### src/rtl/i2s_pkg.sv
// Shared definitions for the i2s_rx_master capture path: frame geometry,
// slot data offset and the receive FSM state type.
package i2s_pkg;

  localparam int FRAME_BITS  = 64;  // BCLK cycles per stereo frame
  localparam int SLOT_BITS   = 32;  // BCLK cycles per channel slot
  localparam int SLOT_OFFSET = 1;   // I2S one-bit delay after the LRCLK edge

  typedef enum logic [1:0] {
    ST_SYNC  = 2'd0,
    ST_LEFT  = 2'd1,
    ST_RIGHT = 2'd2
  } state_e;

endpackage

### src/rtl/i2s_clkgen.sv
// BCLK/LRCLK generator: a 0..BCLK_HALF-1 divider toggles BCLK at terminal
// count, a 6-bit bit counter advances on every BCLK falling edge, and LRCLK
// mirrors bit 5 of that counter so it changes together with BCLK falling.
// rise_o/fall_o are one-cycle strobes high in the cycle whose clock edge
// makes BCLK go 0->1 / 1->0.
module i2s_clkgen #(
  parameter int BCLK_HALF = 4
) (
  input  logic       clk,
  input  logic       rst,
  output logic       bclk_o,
  output logic       lrclk_o,
  output logic [5:0] bit_cnt_o,
  output logic       rise_o,
  output logic       fall_o
);

  localparam int DW = (BCLK_HALF > 1) ? $clog2(BCLK_HALF) : 1;

  logic [DW-1:0] div_q, div_d;
  logic          bclk_q, bclk_d;
  logic          lrclk_q, lrclk_d;
  logic [5:0]    bit_q, bit_d;
  logic          term_s;

  assign term_s = (div_q == DW'(BCLK_HALF - 1));
  assign rise_o = term_s & ~bclk_q;
  assign fall_o = term_s & bclk_q;

  // Next-state for divider, bit clock, bit counter and word select.
  always_comb begin
    div_d   = term_s ? '0 : div_q + DW'(1);
    bclk_d  = term_s ? ~bclk_q : bclk_q;
    bit_d   = fall_o ? bit_q + 6'd1 : bit_q;
    lrclk_d = bit_d[5];
  end

  // Clock-generation state registers with synchronous reset.
  always_ff @(posedge clk) begin
    if (rst) begin
      div_q   <= '0;
      bclk_q  <= 1'b0;
      lrclk_q <= 1'b0;
      bit_q   <= 6'd0;
    end else begin
      div_q   <= div_d;
      bclk_q  <= bclk_d;
      lrclk_q <= lrclk_d;
      bit_q   <= bit_d;
    end
  end

  assign bclk_o    = bclk_q;
  assign lrclk_o   = lrclk_q;
  assign bit_cnt_o = bit_q;

endmodule

### src/rtl/i2s_rx_master.sv
// I2S master receiver: drives BCLK/LRCLK, deserialises a stereo frame and
// presents each left/right pair on a valid/ready interface with a sticky
// overrun flag for pairs dropped under backpressure.
// Build option I2S_RX_TESTPAT_EN: replace captured data with a frame counter
// (left) and its complement (right); i2s_sd is then ignored.
module i2s_rx_master
  import i2s_pkg::*;
#(
  parameter int SAMPLE_WIDTH = 24,
  parameter int BCLK_HALF    = 4,
  parameter int SLOT_BITS    = 32
) (
  input  logic                    clk_25m,
  input  logic                    rst,
  output logic                    i2s_bclk,
  output logic                    i2s_lrclk,
  input  logic                    i2s_sd,
  output logic [SAMPLE_WIDTH-1:0] sample_left,
  output logic [SAMPLE_WIDTH-1:0] sample_right,
  output logic                    sample_valid,
  input  logic                    sample_ready,
  output logic                    overrun,
  input  logic                    overrun_clr
);

  logic [5:0]              bit_cnt_s;
  logic                    rise_s, fall_s;
  state_e                  state_q, state_d;
  logic                    commit_s, load_ok_s;
  logic [SAMPLE_WIDTH-1:0] new_l_s, new_r_s;
  logic [SAMPLE_WIDTH-1:0] left_q, left_d, right_q, right_d;
  logic                    valid_q, valid_d, ovr_q, ovr_d;

  i2s_clkgen #(.BCLK_HALF(BCLK_HALF)) u_clkgen (
    .clk       (clk_25m),
    .rst       (rst),
    .bclk_o    (i2s_bclk),
    .lrclk_o   (i2s_lrclk),
    .bit_cnt_o (bit_cnt_s),
    .rise_o    (rise_s),
    .fall_o    (fall_s)
  );

  // The pair is complete once the counter has wrapped back to 0 in RIGHT.
  assign commit_s = (state_q == ST_RIGHT) && (bit_cnt_s == 6'd0);

  // Slot tracking FSM.
  always_comb begin
    state_d = state_q;
    case (state_q)
      ST_SYNC:  if (bit_cnt_s == 6'd0) state_d = ST_LEFT;
      ST_LEFT:  if (bit_cnt_s == 6'(SLOT_BITS)) state_d = ST_RIGHT;
      ST_RIGHT: if (bit_cnt_s == 6'd0) state_d = ST_LEFT;
      default:  state_d = ST_SYNC;
    endcase
  end

`ifdef I2S_RX_TESTPAT_EN
  logic [SAMPLE_WIDTH-1:0] frame_q, frame_d;

  assign new_l_s = frame_q;
  assign new_r_s = ~frame_q;

  // Frame counter advances once per completed frame.
  always_comb begin
    frame_d = commit_s ? frame_q + SAMPLE_WIDTH'(1) : frame_q;
  end

  // Frame counter register.
  always_ff @(posedge clk_25m) begin
    if (rst) frame_q <= '0;
    else     frame_q <= frame_d;
  end
`else
  logic [SAMPLE_WIDTH-1:0] sh_l_q, sh_l_d, sh_r_q, sh_r_d;
  logic                    in_left_s, in_right_s;

  assign in_left_s  = (int'(bit_cnt_s) >= SLOT_OFFSET) &&
                      (int'(bit_cnt_s) <  SLOT_OFFSET + SAMPLE_WIDTH);
  assign in_right_s = (int'(bit_cnt_s) >= SLOT_BITS + SLOT_OFFSET) &&
                      (int'(bit_cnt_s) <  SLOT_BITS + SLOT_OFFSET + SAMPLE_WIDTH);
  assign new_l_s = sh_l_q;
  assign new_r_s = sh_r_q;

  // MSB-first shift-in of the data bits on each BCLK rising edge.
  always_comb begin
    sh_l_d = sh_l_q;
    sh_r_d = sh_r_q;
    if (rise_s && (state_q != ST_SYNC)) begin
      if (in_left_s)  sh_l_d = (sh_l_q << 1) | SAMPLE_WIDTH'(i2s_sd);
      else            sh_l_d = sh_l_q;
      if (in_right_s) sh_r_d = (sh_r_q << 1) | SAMPLE_WIDTH'(i2s_sd);
      else            sh_r_d = sh_r_q;
    end else begin
      sh_l_d = sh_l_q;
      sh_r_d = sh_r_q;
    end
  end

  // Shift registers.
  always_ff @(posedge clk_25m) begin
    if (rst) begin
      sh_l_q <= '0;
      sh_r_q <= '0;
    end else begin
      sh_l_q <= sh_l_d;
      sh_r_q <= sh_r_d;
    end
  end
`endif

  assign load_ok_s = ~valid_q | sample_ready;

  // Output handshake: load on commit when the slot is free or being emptied,
  // otherwise drop the new pair and flag overrun (set beats clear).
  always_comb begin
    left_d  = left_q;
    right_d = right_q;
    valid_d = valid_q;
    ovr_d   = ovr_q;
    if (commit_s && load_ok_s) begin
      left_d  = new_l_s;
      right_d = new_r_s;
      valid_d = 1'b1;
    end else if (valid_q && sample_ready) begin
      valid_d = 1'b0;
    end else begin
      valid_d = valid_q;
    end
    if (commit_s && !load_ok_s) ovr_d = 1'b1;
    else if (overrun_clr)       ovr_d = 1'b0;
    else                        ovr_d = ovr_q;
  end

  // FSM and output registers.
  always_ff @(posedge clk_25m) begin
    if (rst) begin
      state_q <= ST_SYNC;
      left_q  <= '0;
      right_q <= '0;
      valid_q <= 1'b0;
      ovr_q   <= 1'b0;
    end else begin
      state_q <= state_d;
      left_q  <= left_d;
      right_q <= right_d;
      valid_q <= valid_d;
      ovr_q   <= ovr_d;
    end
  end

  assign sample_left  = left_q;
  assign sample_right = right_q;
  assign sample_valid = valid_q;
  assign overrun      = ovr_q;

endmodule

### config.mk
export PLATFORM = ihp-sg13g2
export DESIGN_NAME = i2s_rx_master
export DESIGN_NICKNAME = d
export VERILOG_FILES = /design/src/rtl/i2s_pkg.sv /design/src/rtl/i2s_clkgen.sv /design/src/rtl/i2s_rx_master.sv
export SDC_FILE = /design/constraint.sdc
export NUM_CORES = 1
export LEC_CHECK = 0
export ABC_AREA = 1
export BUFFER_PORTS_ARGS = -buffer_cell sg13g2_buf_2
export CAP_MARGIN = 20
export CORE_UTILIZATION = 28
export CTS_BUF_LIST = sg13g2_buf_8
export DETAILED_ROUTE_END_ITERATION = 16
export PLACE_DENSITY = 0.47
export SYNTH_ARGS = -nofsm -noshare
export SYNTH_HDL_FRONTEND = slang
export SYNTH_SLANG_ARGS = --single-unit
### constraint.sdc
create_clock -name clk_25m -period 1.56 [get_ports clk_25m]
set_input_delay 0.078 -clock clk_25m [delete_from_list [all_inputs] [get_ports clk_25m]]
set_output_delay 0.078 -clock clk_25m [all_outputs]
set_load 0.02 [all_outputs]
==> out/qor.yml, run 1 <==
fin_crit_sh: 0.834
globalplace.congestion: 0.470
vias_per_cell: 5.04
finalMaxSlewViolations: 0
critPathTopFamily: "simple AND/OR/NAND/NOR gates"
tightest_slew_ns: 0.283
clkSlewWorstSetupHoldPaths_ns: 0.04
drive_gt1_frac: 0.0993
grt_usage: 0.0507
postCtsSetupRepairBufs: 0
crit_chain: "nor2_1 -> nand3_1 -> nor2_2 -> nand3_1 -> buf_4 -> buf_2 -> nor2b_1 -> nor2_1"
core_area_mm2: 0.0348
p_total_mw: 5.43
layout_min_cycle_time_ns: 1.30
drv_fanout: 1
chipWidth_um: 223
drt-metal2-wl_mm: 9.81
post-route-util: 0.340
slew-limit-headroom: 0.887
antenna_found_initial: 0
wl_per_cell_um: 20.5
yosys_warnings: 1
fin_ws_ns: 0.258
worst_path_max_delay_cell: "nand3_1"
cts_resized: 0
grt_max_degree: 17
fmax_mhz: 768
hold_path.class: "in -> reg"
route.metal4.wl_um: 64
syn2layout_area_growth_pct: 19.3
cp.arrival_ns: 1.42
drt_iter0_markers: 112
netlist_area_mm2: 0.00989
finalSetupTns_ns: 0
maxCapViolCount: 0
setup_violations: 0
path_buf_inv: 2
path_class: "reg -> reg"
clock_path_buffers: 2
cts_buffers: 17
ys_seq_area_frac: 0.540
ant_nets: 0
grt_pass1_vias: 4685
rows: 49
grt_overflow: 0
drc: 0
synth-seq-cells: 109
htree_levels: 4
taps: 0
r2r_setup_slack_ns: 0.26
synth_area_per_cell_um2: 14.9
worst_setup_path_start_kind: "flip-flop"
leakage_nw: 1460
cellPowerDensity_mw_per_mm2: 460
hold_viol: 0
crit_required_ns: 1.68
initial_core_util: 0.285
first_pass_iters: 4
syn_inst: 662
grt_setup_unrepaired: "false"
metal3_wirelength_mm: 8.05
status: "complete, but fails checks"
die_height_um: 223
vias: 4418
wirelength_mm: 17.9
clock-sinks: 109
clock_latency_ns: 0.24
end_kind: "flip-flop"
portBuffers: 56
diodes: 0
fin_skew_ns: 0.00374
ir_drop_mv: 15.2
die_area_mm2: 0.0497
hpwl_mm: 13.8
root_buffer: "buf_8"
layout.nets: 880
cpPeakStageDelay_ns: 0.26
synth_cell_type_count: 19
dpl_worst_slack_ns: 0.232
crit_path_max_fanout: 8
cts_tree: "done"
grt_pass1_wl_mm: 28.7
failed_checks: "fanout limit"
io-pin-count: 57
[worst paths after layout]
check | start | endpoint | cells past startpoint
setup reg to reg | u_clkgen.bit_cnt_o[4] | sample_right[6] | 8
setup / recovery | u_clkgen.bit_cnt_o[4] | sample_right[6] | 8
hold reg to reg | u_clkgen.div_q[0] | u_clkgen.div_q[0] | 1
hold / removal | overrun_clr | overrun | 3
[kinds of logic (layout without fill, tap and decap cells)]
group / count (synthesis) / in the layout / share of synthesized area
flops: 109 / 109 / 0.540
compound gates: 8 / 8 / 0.00770
simple gates: 428 / 428 / 0.372
buf+inv: 116 / 222 / 0.0798
other cells: 1 / 109 / 0.000734
[timing repair]
action,CTS,global route
setup endpoints to repair,0,0
hold buffers,1,0
hold endpoints to repair,2,0
[per-stage QoR]
step	hold slack [ns]	area, µm²	std cells
floorplan	0.216	10700	770
global placement	0.252	11400	855
global route	0.0115	11800	876
finish	0.0374	11800	876
CTS	0.0144	11800	876
detailed placement	0.255	11400	855
[registers in the layout (all words and copies together), names as in the netlist]
name and cells:
new_l_s 24, state_q 2, sample_right 24, u_clkgen.lrclk_o 1, overrun 1, u_clkgen.bit_cnt_o 5, sample_left 24, u_clkgen.bclk_o 1
sample_valid 1, u_clkgen.div_q 2, new_r_s 24
[synthesized netlist by cell type]
library cell | n | area share
nor2b_1 | 102 | 0.094
nand3_1 | 7 | 0.0064
tiehi | 1 | 0.00073
nand2_1 | 157 | 0.12
nor3_1 | 4 | 0.0037
nor2_2 | 4 | 0.0044
dfrbpq_1 | 109 | 0.54
buf_8 | 1 | 0.0024
nand2_2 | 1 | 0.0011
inv_1 | 60 | 0.033
buf_2 | 14 | 0.013
nand4_1 | 96 | 0.11
o21ai_1 | 1 | 0.00092
nor2_1 | 56 | 0.041
buf_4 | 2 | 0.0029
a21o_1 | 1 | 0.0013
a21oi_1 | 6 | 0.0055
nand2b_1 | 1 | 0.00092
buf_1 | 39 | 0.029
[per-layer routing]
| metal | share of wire | track usage | up-vias |
|---|---|---|---|
| Metal1 | - | - | 2536 |
| Metal2 | 0.55 | 0.123 | 1864 |
| Metal3 | 0.45 | 0.0836 | 18 |
| Metal4 | 0.0036 | 0.0000884 | 0 |
| Metal5 | 0 | 0 | - |
[cell usage in the layout (no fill, tap or decap)]
master and n:
a21o_1 1, a21oi_1 6, buf_1 76, buf_2 62
buf_4 3, buf_8 17, dfrbpq_1 109, dlygate4sd3_1 1
inv_1 63, nand2_1 157, nand2_2 1, nand2b_1 1
nand3_1 7, nand4_1 96, nor2_1 56, nor2_2 4
nor2b_1 102, nor3_1 4, o21ai_1 1, tiehi 109
[final cells by class]
cell class / instances / area [µm²]
Multi-Input combinational cell: 436 / 3760
Clock inverter: 3 / 16.3
Sequential cell: 109 / 5340
Tie cell: 109 / 791
Clock buffer: 17 / 401
Fill cell: 2359 / 23000
Timing Repair Buffer: 142 / 1170
Inverter: 60 / 327
[worst min-delay path, delay by kind of cell]
family / cells / cell delay [ns]
compound gates: 1 / 0.05
buf+inv: 1 / 0.05
simple gates: 1 / 0.06
[power breakdown]
| group | switching [mW] | total, mW | internal (mW) |
|---|---|---|---|
| Combinational | 0.0991 | 0.140 | 0.0409 |
| Clock | 0.694 | 1.50 | 0.802 |
| Sequential | 0.00484 | 3.79 | 3.79 |
No activity file was read; power rests on OpenSTA's default activity.
==> run 2, diff against run 1 <==
Clock period 1.56 ns to 1.31 ns, I/O delays scaled along.
==> run 2 against run 1 <==
The flow still finishes with violations (fanout limit). Sequential share of layout area down 0.66 points. Clock skew is essentially flat. Register-to-register slack got worse by 0.14 ns. Via count decreased by 0.36%. Flip-flop and latch count unchanged. Utilization rose by 0.51 points. Global-route usage shrank 0.12 points. Die area is the same. Non-clock buffer count is 4 higher. Setup slack got worse by 0.14 ns. Critical path depth unchanged.
==> out/qor.yml, run 2 (synthesis gave the netlist of run 1 again) <==
cellPowerDensity_mw_per_mm2: 539  # +17%
internal_power_mw: 5.53  # +19%
pwr-share-seq: 0.699  # about the same
finalSetupTns_ns: 0  # unchanged
grt_pass1_vias: 4637  # -1.0%
diodes: 0  # unchanged
cpPeakStageDelay_ns: 0.21  # -0.05 ns
ant_nets: 0  # unchanged
failed_checks: "fanout limit"
drive_gt1_frac: 0.126  # +0.0268
path_class: "reg -> reg"
cts_buffers: 17  # unchanged
chipWidth_um: 223  # unchanged
finalMaxSlewViolations: 0  # unchanged
initial_core_util: 0.285  # unchanged
rows: 49  # unchanged
p_sw_mw: 0.934  # +17%
final_common_cell: "nand2_1"
wl_per_cell_um: 20.1  # -1.6%
cp-startpoint: "u_clkgen.bit_cnt_o[0]"
taps: 0  # unchanged
critPathTopFamily: "buffers and inverters"
hpwl_mm: 13.8  # +0.31%
fmax_mhz: 839  # +9.2%
tightest_slew_ns: 0.221  # -0.0624 ns
pwr-share-clk: 0.273  # -0.003
io-pin-count: 57  # unchanged
final_cell_mix: "nand2_1 (157), dfrbpq_1 (109), tiehi (109)"
worst_setup_path_start_kind: "flip-flop"
worst_path_max_delay_cell: "dfrbpq_1"
antenna_found_initial: 0  # unchanged
dpl.cell_count: 856  # +0.12%
layout_min_cycle_time_ns: 1.19  # -0.110 ns
drv_fanout: 1  # unchanged
globalplace.congestion: 0.469  # -0.23%
fin_crit_sh: 0.910  # +0.0756
post-route-util: 0.345  # +0.00506
wirelength_mm: 17.7  # -1.2%
clock-sinks: 109  # unchanged
leakage_nw: 1460  # -0.40%
maxCapViolCount: 0  # unchanged
fillCellCount: 2344  # -0.64%
p_comb_frac: 0.028  # +0.002
path_buf_inv: 3  # +1
clock_path_buffers: 2  # unchanged
vias_per_cell: 5.00  # -0.82%
grt_pass1_wl_mm: 28.2  # -1.7%
reg2reg_from: "u_clkgen.bit_cnt_o[0]"
clock_latency_ns: 0.24  # about the same
cts_tree: "done"
p_total_mw: 6.46  # +19%
grt_usage: 0.0495  # -0.00120
grt_setup_unrepaired: "false"
setup_violations: 0  # unchanged
hold_start: "sample_ready"
layout.nets: 884  # +0.45%
crit_chain: "nor2_2 -> nand3_1 -> buf_1 -> buf_1 -> buf_1 -> nand4_1 -> nand2_1 -> nor2b_1"
drc: 0  # unchanged
core_area_mm2: 0.0348  # unchanged
die_area_mm2: 0.0497  # unchanged
root_buffer: "buf_8"
fin_skew_ns: 0.00389  # +0.000149 ns
cp.arrival_ns: 1.32  # -0.10 ns
die_height_um: 223  # unchanged
end_kind: "flip-flop"
finalNonFillerCells: 880  # +0.46%
slew-limit-headroom: 0.912  # +0.0249
status: "complete, but fails checks"
grt_overflow: 0  # unchanged
syn2layout_area_growth_pct: 21.1
vias: 4402  # -0.36%
portBuffers: 56  # unchanged
hold_viol: 0  # unchanged
first_pass_iters: 4  # unchanged
grt_max_degree: 17  # unchanged
crit_path_frequent_cell: "buf_1"
hold_path.class: "in -> reg"
crit_path_max_fanout: 8  # unchanged
htree_levels: 4  # unchanged
clkSlewWorstSetupHoldPaths_ns: 0.03  # about the same
ir_drop_mv: 7.74  # -49%
drt_iter0_markers: 134  # +20%
crit_required_ns: 1.43  # -0.25 ns
switching_share: 0.144  # -0.00255
run 2: changes by cell type in the layout (fill, tap and decap cells not counted), sizes merged:
cell and delta:
buf +3, dlygate4sd3 +1
run 2: worst reg2reg max path: stages, from the launching register on:
cell and delay [ns]:
dfrbpq_1 0.21, nor2_2 0.06, nand3_1 0.05, buf_1 0.16, buf_1 0.16, buf_1 0.20
nand4_1 0.15, nand2_1 0.06, nor2b_1 0.03
run 2: through the flow:
| step | hold WS [ns] | instance area [µm²] | setup slack, ns |
|---|---|---|---|
| final | 0.0552 | 12000 | 0.118 |
| after global routing | 0.0615 | 12000 | 0.0181 |
| after CTS | 0.00383 | 11900 | 0.0385 |
| after detailed placement | 0.244 | 11500 | -0.0149 |
| after global placement | 0.243 | 11500 | -0.00182 |
| after floorplan | 0.204 | 10700 | 0.217 |
run 2: cell type report:
| class | instances | area [µm²] | share of cell area |
|---|---|---|---|
| clock inverters | 3 | 16.3 | 0.00136 |
| multi-input cells | 436 | 3760 | 0.314 |
| tie cells | 109 | 791 | 0.0660 |
| clock buffers | 17 | 401 | 0.0335 |
| inverters | 60 | 327 | 0.0273 |
| repair buffers | 146 | 1350 | 0.112 |
| flip-flops and latches | 109 | 5340 | 0.446 |
run 2: power by group through the flow:
stage / Sequential (mW) / Combinational, mW / Clock (mW)
5_1_grt: 4.51 / 0.210 / 1.97
6_report: 4.52 / 0.180 / 1.76
3_3_place_gp: 4.56 / 0.175 / 0
4_1_cts: 4.51 / 0.177 / 1.85
3_5_place_dp: 4.57 / 0.174 / 0
2_1_floorplan: 4.57 / 0.119 / 0
run 2: what timing repair did:
item                                    4_1_cts  5_1_grt
pin swaps                                     0        1
hold buffers                                  1        1
endpoints found under the setup margin       11       43
setup buffers                                 2        0
gates resized for setup                       0        9
cloned                                        0        0
endpoints found under the hold margin         5        1
run 2: layer usage:
| metal | GRT usage | wire length (µm) | vias up |
|---|---|---|---|
| Metal5 | 0 | 0 | - |
| Metal4 | 0 | 16 | 0 |
| Metal3 | 0.0872 | 8240 | 10 |
| Metal2 | 0.113 | 9450 | 1855 |
| Metal1 | - | - | 2537 |
run 2: final timing paths:
| check | endpoint | slack, ns | cells past startpoint |
|---|---|---|---|
| worst max-delay path | new_l_s[22] | 0.12 | 8 |
| worst min-delay path | overrun | 0.06 | 4 |
| worst max register to register | new_l_s[22] | 0.12 | 8 |
| worst min register to register | sample_right[15] | 0.30 | 2 |
